[config.mk]
export PLATFORM = ihp-sg13g2
export DESIGN_NAME = inst_fetch_unit
export DESIGN_NICKNAME = d
export VERILOG_FILES = /design/src/rtl/inst_fetch_unit.sv
export SDC_FILE = /design/constraint.sdc
export NUM_CORES = 1
export LEC_CHECK = 0
export ABC_AREA = 0
export BUFFER_PORTS_ARGS = -buffer_cell sg13g2_buf_2
export CORE_UTILIZATION = 50
export CTS_CLUSTER_DIAMETER = 40
export DETAILED_ROUTE_END_ITERATION = 10
export PLACE_DENSITY = 0.95
export RECOVER_POWER = 25
export SLEW_MARGIN = 20
export SYNTH_ARGS = -nofsm -noshare
export SYNTH_HDL_FRONTEND = slang
export SYNTH_SLANG_ARGS = --single-unit
[constraint.sdc]
create_clock -name clk_in -period 4.45 [get_ports clk_in]
set_input_delay 0.89 -clock clk_in [delete_from_list [all_inputs] [get_ports clk_in]]
set_output_delay 0.89 -clock clk_in [all_outputs]
set_load 0.005 [all_outputs]
[src/rtl/inst_fetch_unit.sv]
// ---------------------------------------------------------------------------
// inst_fetch_unit
//
// Instruction fetch stage for the RV32IC out-of-order core. Owns the
// architectural fetch PC. It issues halfword-aligned 32-bit fetch requests to
// the instruction cache and holds each returned instruction. It shows the held
// instruction to the decoder and PC predictor. When the instruction queue can
// take it, the unit pushes the instruction, its PC and its predicted next PC.
// A JALR stalls in HOLD until its base operand is available. A ROB flush
// redirects the PC and drops any in-flight or held instruction.
//
// Handshakes:
//   ic_req_out / ic_valid_in : ic_req_out stays high from REQ through WAIT.
//     The cache answers with a single-cycle ic_valid_in pulse.
//   iq_push_out / iq_full_in : iq_push_out is a one-cycle strobe. It is only
//     raised when iq_full_in is low. The queue captures iq_* on the rising
//     edge that ends that cycle.
//
// Ports:
//   clk_in, rst_n_in         clock, async active-low reset
//   rdy_in                   global ready; low freezes every register
//   ic_req_out, ic_addr_out  fetch request and address (bit 0 always 0)
//   ic_valid_in, ic_data_in  cache response pulse and 32-bit data
//   cur_pc_out, cur_inst_out held instruction and PC, to decoder/predictor
//   is_jalr_in, is_ctrl_in   decoder classification of held instruction
//   pred_pc_in               predictor next PC for held instruction
//   val1_valid_in            JALR base operand available
//   iq_full_in               instruction queue cannot accept
//   iq_push_out, iq_inst_out, iq_pc_out, iq_pred_pc_out, iq_is_c_out
//                            instruction queue write port
//   flush_in, flush_pc_in    ROB redirect and its target
// ---------------------------------------------------------------------------
module inst_fetch_unit #(
    parameter logic [31:0] RESET_PC = 32'h0000_0000
) (
    input  logic        clk_in,
    input  logic        rst_n_in,
    input  logic        rdy_in,
    output logic        ic_req_out,
    output logic [31:0] ic_addr_out,
    input  logic        ic_valid_in,
    input  logic [31:0] ic_data_in,
    output logic [31:0] cur_pc_out,
    output logic [31:0] cur_inst_out,
    input  logic        is_jalr_in,
    input  logic        is_ctrl_in,
    input  logic [31:0] pred_pc_in,
    input  logic        val1_valid_in,
    input  logic        iq_full_in,
    output logic        iq_push_out,
    output logic [31:0] iq_inst_out,
    output logic [31:0] iq_pc_out,
    output logic [31:0] iq_pred_pc_out,
    output logic        iq_is_c_out,
    input  logic        flush_in,
    input  logic [31:0] flush_pc_in
);

    typedef enum logic [1:0] {
        S_REQ   = 2'd0,
        S_WAIT  = 2'd1,
        S_HOLD  = 2'd2,
        S_DRAIN = 2'd3
    } state_t;

    state_t      state_q, state_d;
    logic [31:0] pc_q;
    logic [31:0] inst_q;
    logic        is_c_q;

    logic        push;
    logic [31:0] next_pc;

    // A push needs queue space and, for JALR, a known base register value.
    // A flush or a frozen pipeline suppresses the push.
    assign push = (state_q == S_HOLD) && rdy_in && !flush_in && !iq_full_in &&
                  (!is_jalr_in || val1_valid_in);

    assign next_pc = is_ctrl_in ? pred_pc_in
                                : (pc_q + (is_c_q ? 32'd2 : 32'd4));

    // State register
    always_ff @(posedge clk_in or negedge rst_n_in) begin
        if (!rst_n_in) begin
            state_q <= S_REQ;
        end else if (rdy_in) begin
            state_q <= state_d;
        end
    end

    // Next-state logic
    always_comb begin
        state_d = state_q;
        if (flush_in) begin
            // A request still in flight must be drained so that its stale
            // response is not taken as the redirect target's instruction.
            if ((state_q == S_WAIT || state_q == S_DRAIN) && !ic_valid_in) begin
                state_d = S_DRAIN;
            end else begin
                state_d = S_REQ;
            end
        end else begin
            case (state_q)
                S_REQ:   state_d = S_WAIT;
                S_WAIT:  state_d = ic_valid_in ? S_HOLD : S_WAIT;
                S_HOLD:  state_d = push ? S_REQ : S_HOLD;
                S_DRAIN: state_d = ic_valid_in ? S_REQ : S_DRAIN;
                default: state_d = S_REQ;
            endcase
        end
    end

    // PC and instruction latches
    always_ff @(posedge clk_in or negedge rst_n_in) begin
        if (!rst_n_in) begin
            pc_q   <= RESET_PC;
            inst_q <= 32'h0;
            is_c_q <= 1'b0;
        end else if (rdy_in) begin
            if (flush_in) begin
                pc_q   <= flush_pc_in;
                inst_q <= 32'h0;
                is_c_q <= 1'b0;
            end else if (state_q == S_WAIT && ic_valid_in) begin
                // Low bits other than 2'b11 mark a 16-bit instruction. Only
                // the low halfword belongs to it.
                if (ic_data_in[1:0] != 2'b11) begin
                    inst_q <= {16'h0, ic_data_in[15:0]};
                    is_c_q <= 1'b1;
                end else begin
                    inst_q <= ic_data_in;
                    is_c_q <= 1'b0;
                end
            end else if (push) begin
                pc_q <= next_pc;
            end
        end
    end

    // Output decode
    always_comb begin
        ic_req_out     = (state_q == S_REQ) || (state_q == S_WAIT);
        ic_addr_out    = {pc_q[31:1], 1'b0};
        cur_pc_out     = pc_q;
        cur_inst_out   = inst_q;
        iq_push_out    = push;
        iq_inst_out    = inst_q;
        iq_pc_out      = pc_q;
        iq_pred_pc_out = next_pc;
        iq_is_c_out    = is_c_q;
    end

endmodule

==> results of run 1 <==
-- area by class of cell --
class	instances	area share
multi-input cells	426	0.367
flip-flops and latches	67	0.297
repair buffers	364	0.284
clock buffers	17	0.0355
inverters	19	0.00937
clock inverters	13	0.00641
tie cells	1	0.000657
-- cell usage in the layout, fill, tap and decap left out --
cell,instances
nor4_1,3
nor4_2,2
tielo,1
inv_1,32
xor2_1,10
nor3_1,8
nand2_2,2
nor2b_1,6
buf_1,91
and4_1,6
mux2_1,6
dfrbpq_1,67
a22oi_1,11
and3_1,3
a221oi_1,12
buf_2,273
nor2_1,24
and2_1,16
buf_8,16
nand4_1,10
nand3_1,10
nor2b_2,1
nand2_1,114
nand2b_1,12
a21o_1,6
or2_1,3
buf_4,1
or3_1,1
or4_1,1
xnor2_1,18
nor2_2,1
nand3b_1,2
o21ai_1,99
a21oi_1,39
-- sequential cells by signal (all words and copies together) (netlist names) --
signal	cells
cur_pc_out	32
state_q	2
cur_inst_out	32
iq_is_c_out	1
-- worst max-delay path: stages, from the launching register on --
cell and delay (ns):
dfrbpq_1 0.27, and4_1 0.26, and4_1 0.28, and2_1 0.18, buf_1 0.17, nand4_1 0.24
xnor2_1 0.14, mux2_1 0.12, buf_2 0.08
-- power by group through the flow --
| stage | Clock (W) | Combinational, W | Sequential [W] |
|---|---|---|---|
| detailed placement | 0 | 0.000536 | 0.00106 |
| CTS | 0.000463 | 0.000537 | 0.00106 |
| floorplan | 0 | 0.000280 | 0.00103 |
| finish | 0.000460 | 0.000530 | 0.00106 |
| global placement | 0 | 0.000521 | 0.00106 |
| global route | 0.000494 | 0.000578 | 0.00107 |
-- through the flow --
step / cells / hold WS (ns) / area (um^2) / util / setup WS, ns
after CTS: 907 / 0.300 / 11100 / 0.661 / 1.49
final: 907 / 0.297 / 11000 / 0.658 / 1.49
after floorplan: 657 / 0.277 / 8580 / - / 1.90
after global placement: 877 / 0.282 / 10600 / 0.633 / 1.65
after global routing: 907 / 0.315 / 11000 / 0.658 / 1.32
after detailed placement: 877 / 0.289 / 10600 / 0.633 / 1.65
-- routing by layer --
layer / vias to the layer above / part of all wire / GRT usage
Metal1: 2656 / - / -
Metal2: 2481 / 0.55 / 0.332
Metal3: 179 / 0.41 / 0.170
Metal4: 2 / 0.045 / 0.00263
Metal5: - / 0.000078 / 0
-- cell families after synthesis --
group | Yosys count | share of synthesized area
AOI/OAI and AO/OA | 167 | 0.189
xor gates and xnor gates | 28 | 0.0474
buffers and inverters | 163 | 0.145
DFF | 67 | 0.383
muxes | 6 | 0.0127
other | 1 | 0.000846
and+or+nand+nor | 225 | 0.223
-- worst max-delay path by stage --
| stage | startpoint | end | slack, ns | depth (start not counted) |
|---|---|---|---|---|
| 2_1_floorplan | is_ctrl_in | iq_pred_pc_out[12] | 1.90 | 5 |
| 3_3_place_gp | is_jalr_in | iq_push_out | 1.65 | 8 |
| 3_5_place_dp | is_jalr_in | iq_push_out | 1.65 | 8 |
| 4_1_cts | cur_pc_out[15] | iq_pred_pc_out[24] | 1.49 | 8 |
| 5_1_grt | cur_pc_out[10] | iq_pred_pc_out[24] | 1.32 | 8 |
| 6_report | cur_pc_out[15] | iq_pred_pc_out[24] | 1.49 | 8 |
==> results.yml, run 1 <==
run_status:
  status: "finished, violations left"
  violations: "fanout limit"
timing:
  min_period_ns: 2.96
  hold_viol: 0
  slew_headroom: 0.833
  worst_pin_slew_ns: 0.420
  setup_tns_ns: 0
  final_max_slew_viol_count: 0
  fmax_ghz: 0.338
  setup_violations: 0
  fin_skew_ns: 0.00362
  drv_fanout: 1
  timing.final.crit_share: 0.666
  rsz0062_at_grt: "no"
layout:
  nFillCells: 885
  syn2layout_area_growth_pct: 28.7
  layout.nets: 1001
  ff_latch_area_um2: 3280
  diodes: 0
  multi_input_area_um2: 4050
  drive_above_1_share: 0.326
synthesis:
  ys.flop_type: "dfrbpq_1"
  syn_area_um2: 8580
  ys_seq_area_frac: 0.383
  synth_common_cells: "buf_1 (132), nand2_1 (114), o21ai_1 (99)"
  synth.ff_latch_count: 67
  yosysTopAreaCell: "dfrbpq_1"
  yosysTopAreaCellShare: 0.383
  post-synth-top-count-cell: "buf_1"
  synth_nets: 762
  syn-mean-instance-area_um2: 13.1
  yosysWarnings: 1
  ys_top_cells_by_area: "dfrbpq_1 (38%), buf_1 (11%), o21ai_1 (10%)"
  netlist-cell-type-count: 33
  synth_cells: 657
pwr:
  p_int_w: 0.00150
  power_frac_clock: 0.225
  netSwitchingFraction: 0.266
  power_w: 0.00205
  p_comb_frac: 0.259
  power.density_nw_per_um2: 185
  netSwitchingPower_w: 0.000543
  vdd_drop_max_mv: 2.22
  seqPwrFrac: 0.516
  leakage_nw: 429
drt:
  first_pass_iters: 4
  drtAntennaViolNets: 0
  wl_per_cell_um: 28.2
  drc: 0
  wl_metal4_um: 1160
  wirelength_metal2_um: 14100
  num_vias: 5318
  wl_um: 25600
  vias_per_cell: 5.86
  wl_metal3_um: 10400
  first_iter_violations: 353
hold_path:
  hold_depth: 2
  hold-path-endpoint: "cur_inst_out[23]"
  min_from: "cur_inst_out[23]"
  hp-class: "reg -> reg"
cts:
  root_buffer: "buf_4"
  clock-sinks: 67
  clk_pin_slew_worst_paths_ns: 0.03
  cts_buffers: 17
  clk_latency_ns: 0.33
  htree_levels: 4
  cts_hold_buf: 0
  cts_resized: 0
  cts_buffer_depth: 2
  cts_tree: "built"
  postCtsSetupBuffers: 0
floorplanning:
  num_io_pins: 300
  die_width_um: 166
  start_util: 0.511
  die_height_um: 166
  num_rows: 34
  core-area_um2: 16800
  die-area_um2: 27600
  taps: 0
critical_path:
  critPathMaxFanout: 8
  arrival_ns: 2.07
  end_kind: "output port"
  critPathKind: "reg -> out"
  r2r_start: "cur_pc_out[2]"
  cp.required_ns: 3.56
  regToRegEndpoint: "cur_pc_out[26]"
  start_kind: "flop"
  reg2reg_depth: 8
  rrSetupSlack_ns: 2.68
global_route:
  grt_pass1_wl_um: 38100
  grt-ovfl-total: 0
  grt_usage: 0.121
  grt_pass1_vias: 5102
  grt_start_max_net_pins: 17
  antenna_found_initial: 0
place:
  gp_congestion: 0.596
  dpl.hpwl_um: 21300
  io_buffers: 298
job:
  cap_violations: 0
No activity file was read; power rests on OpenSTA's default activity.
==> inputs of run 2 (changes only) <==
Settings changed: ABC_AREA 0 to 1, CORE_UTILIZATION 50 to 46, PLACE_DENSITY 0.95 to 0.94.
Clock period 4.45 ns to 3.1 ns, I/O delays scaled along.
==> run 2 against run 1 <==
The flow still finishes with violations (fanout limit). Global-route usage down 0.85 points. Via count shrank 6.1%. Synthesized cell count grew 0.30%. Clock skew down 0.00068 ns.
==> results.yml, run 2 <==
floorplanning:
  taps: 0
  die_width_um: 167
  die-area_um2: 27800
  die_height_um: 167
  core-area_um2: 16900
  num_io_pins: 300
  num_rows: 34
  start_util: 0.473
synthesis:
  yosysTopAreaCell: "dfrbpq_1"
  syn_area_um2: 8000
  synth.ff_latch_count: 67
  synth_nets: 764
  netlist-cell-type-count: 28
  yosysWarnings: 1
  syn-mean-instance-area_um2: 12.1
  ys.flop_type: "dfrbpq_1"
  ys_seq_area_frac: 0.410
  synth_common_cells: "buf_1 (120), inv_1 (117), o21ai_1 (98)"
  synth_cells: 659
  ys_top_cells_by_area: "dfrbpq_1 (41%), o21ai_1 (11%), buf_1 (11%)"
  yosysTopAreaCellShare: 0.410
  post-synth-top-count-cell: "buf_1"
timing:
  setup_violations: 0
  fmax_ghz: 0.339
  drv_fanout: 1
  slew_headroom: 0.910
  final_max_slew_viol_count: 0
  setup_tns_ns: 0
  hold_viol: 0
  timing.final.crit_share: 0.951
  fin_skew_ns: 0.00293
  worst_pin_slew_ns: 0.225
  min_period_ns: 2.95
layout:
  drive_above_1_share: 0.352
  layout.nets: 1020
  nFillCells: 968
  diodes: 0
  final_cell_area_um2: 10700
  syn2layout_area_growth_pct: 33.4
  final_common_cell: "buf_2"
  mostFrequentLayoutCells: "buf_2 (284), inv_1 (129), o21ai_1 (98)"
cts:
  root_buffer: "buf_4"
  cts_hold_buf: 0
  cts_buffer_depth: 2
  htree_levels: 4
  cts_buffers: 17
  clock-sinks: 67
  clk_latency_ns: 0.33
  clk_pin_slew_worst_paths_ns: 0.03
  cts_tree: "built"
critical_path:
  start_kind: "flop"
  critPathMaxFanout: 5
  arrival_ns: 2.33
  end_kind: "output port"
  critPathKind: "reg -> out"
  cp.required_ns: 2.48
drt:
  first_pass_iters: 4
  num_vias: 4991
  drtAntennaViolNets: 0
  wl_metal4_um: 809
  wl_um: 24200
  vias_per_cell: 5.39
  first_iter_violations: 285
  wirelength_metal2_um: 14100
  drc: 0
  wl_metal3_um: 9290
  wl_per_cell_um: 26.1
pwr:
  vdd_drop_max_mv: 3.88
  leakage_nw: 448
  power_w: 0.00265
  power.density_nw_per_um2: 249
run_status:
  violations: "fanout limit"
  status: "finished, violations left"
place:
  gp_congestion: 0.595
  io_buffers: 298
  dpl.hpwl_um: 20300
  placed_area_um2: 10100
global_route:
  grt_start_max_net_pins: 17
  antenna_found_initial: 0
  grt_pass1_wl_um: 35400
  grt_usage: 0.113
  grt_pass1_vias: 4817
  grt-ovfl-total: 0
job:
  cap_violations: 0
hold_path:
  hp-class: "reg -> reg"
[run 2: timing repair]
item | CTS | global route
setup buffers | 5 | 7
pin swaps | 2 | 7
endpoints found under the setup margin | 9 | 12
resized for setup | 1 | 8
[run 2: power breakdown]
part,switching [W],internal (W)
logic,0.000310,0.000288
clock network,0.000252,0.000400
registers,0.0000925,0.00131
total,0.000654,0.00200
[run 2: cell type report]
type | count | area [um^2] | area share
Multi-Input combinational cell | 342 | 3080 | 0.289
Tie cell | 1 | 7.26 | 0.000680
Timing Repair Buffer | 366 | 3170 | 0.297
Clock inverter | 13 | 70.8 | 0.00663
Clock buffer | 17 | 392 | 0.0367
Sequential cell | 67 | 3280 | 0.308
Inverter | 120 | 664 | 0.0622
[run 2: cell families (layout without fill, tap and decap cells)]
kind of cell	after synthesis	in the layout	synth area share
buf+inv	249	516	0.207
flops	67	67	0.410
simple gates	193	193	0.207
other cells	1	1	0.000907
compound gates	145	145	0.168
xor+xnor	4	4	0.00726
[run 2: final timing paths]
check	from	endpoint	slack [ns]	cells past startpoint
max	cur_pc_out[1]	iq_pred_pc_out[30]	0.15	17
min in group asynchronous	rst_n_in	cur_pc_out[23]	0.56	1
min reg2reg	cur_inst_out[10]	cur_inst_out[10]	0.31	2
max reg2reg	cur_pc_out[1]	cur_pc_out[24]	0.89	19
max in group asynchronous	rst_n_in	cur_inst_out[9]	1.80	4
min	cur_inst_out[10]	cur_inst_out[10]	0.31	2
[run 2: critical path, stage by stage, from the launching register on]
cell      delay (ns)
dfrbpq_2        0.21
inv_4           0.03
nand2_2         0.05
nand4_1         0.09
buf_2           0.12
nor3_2          0.12
nand4_1         0.16
nor3_2          0.15
nand4_1         0.11
buf_2           0.11
buf_2           0.09
nor3_1          0.09
nand3_1         0.11
nor3_2          0.18
xor2_1          0.17
nand2_2         0.08
nand2_2         0.04
buf_2           0.08
[run 2: metal layers]
| layer | vias to the layer above | global-route usage | share of wire |
|---|---|---|---|
| Metal1 | 2581 | - | - |
| Metal2 | 2278 | 0.316 | 0.58 |
| Metal3 | 132 | 0.154 | 0.38 |
| Metal4 | 0 | 0 | 0.033 |
| Metal5 | - | 0 | 0 |
[run 2: per-stage QoR]
step / hold slack (ns) / utilization / setup slack (ns) / cells
detailed placement: 0.298 / 0.599 / -0.0239 / 884
global route: 0.334 / 0.631 / -0.0408 / 926
global placement: 0.297 / 0.599 / 0.116 / 884
CTS: 0.310 / 0.629 / 0.0485 / 919
floorplan: 0.292 / - / 0.684 / 659
finish: 0.308 / 0.631 / 0.153 / 926
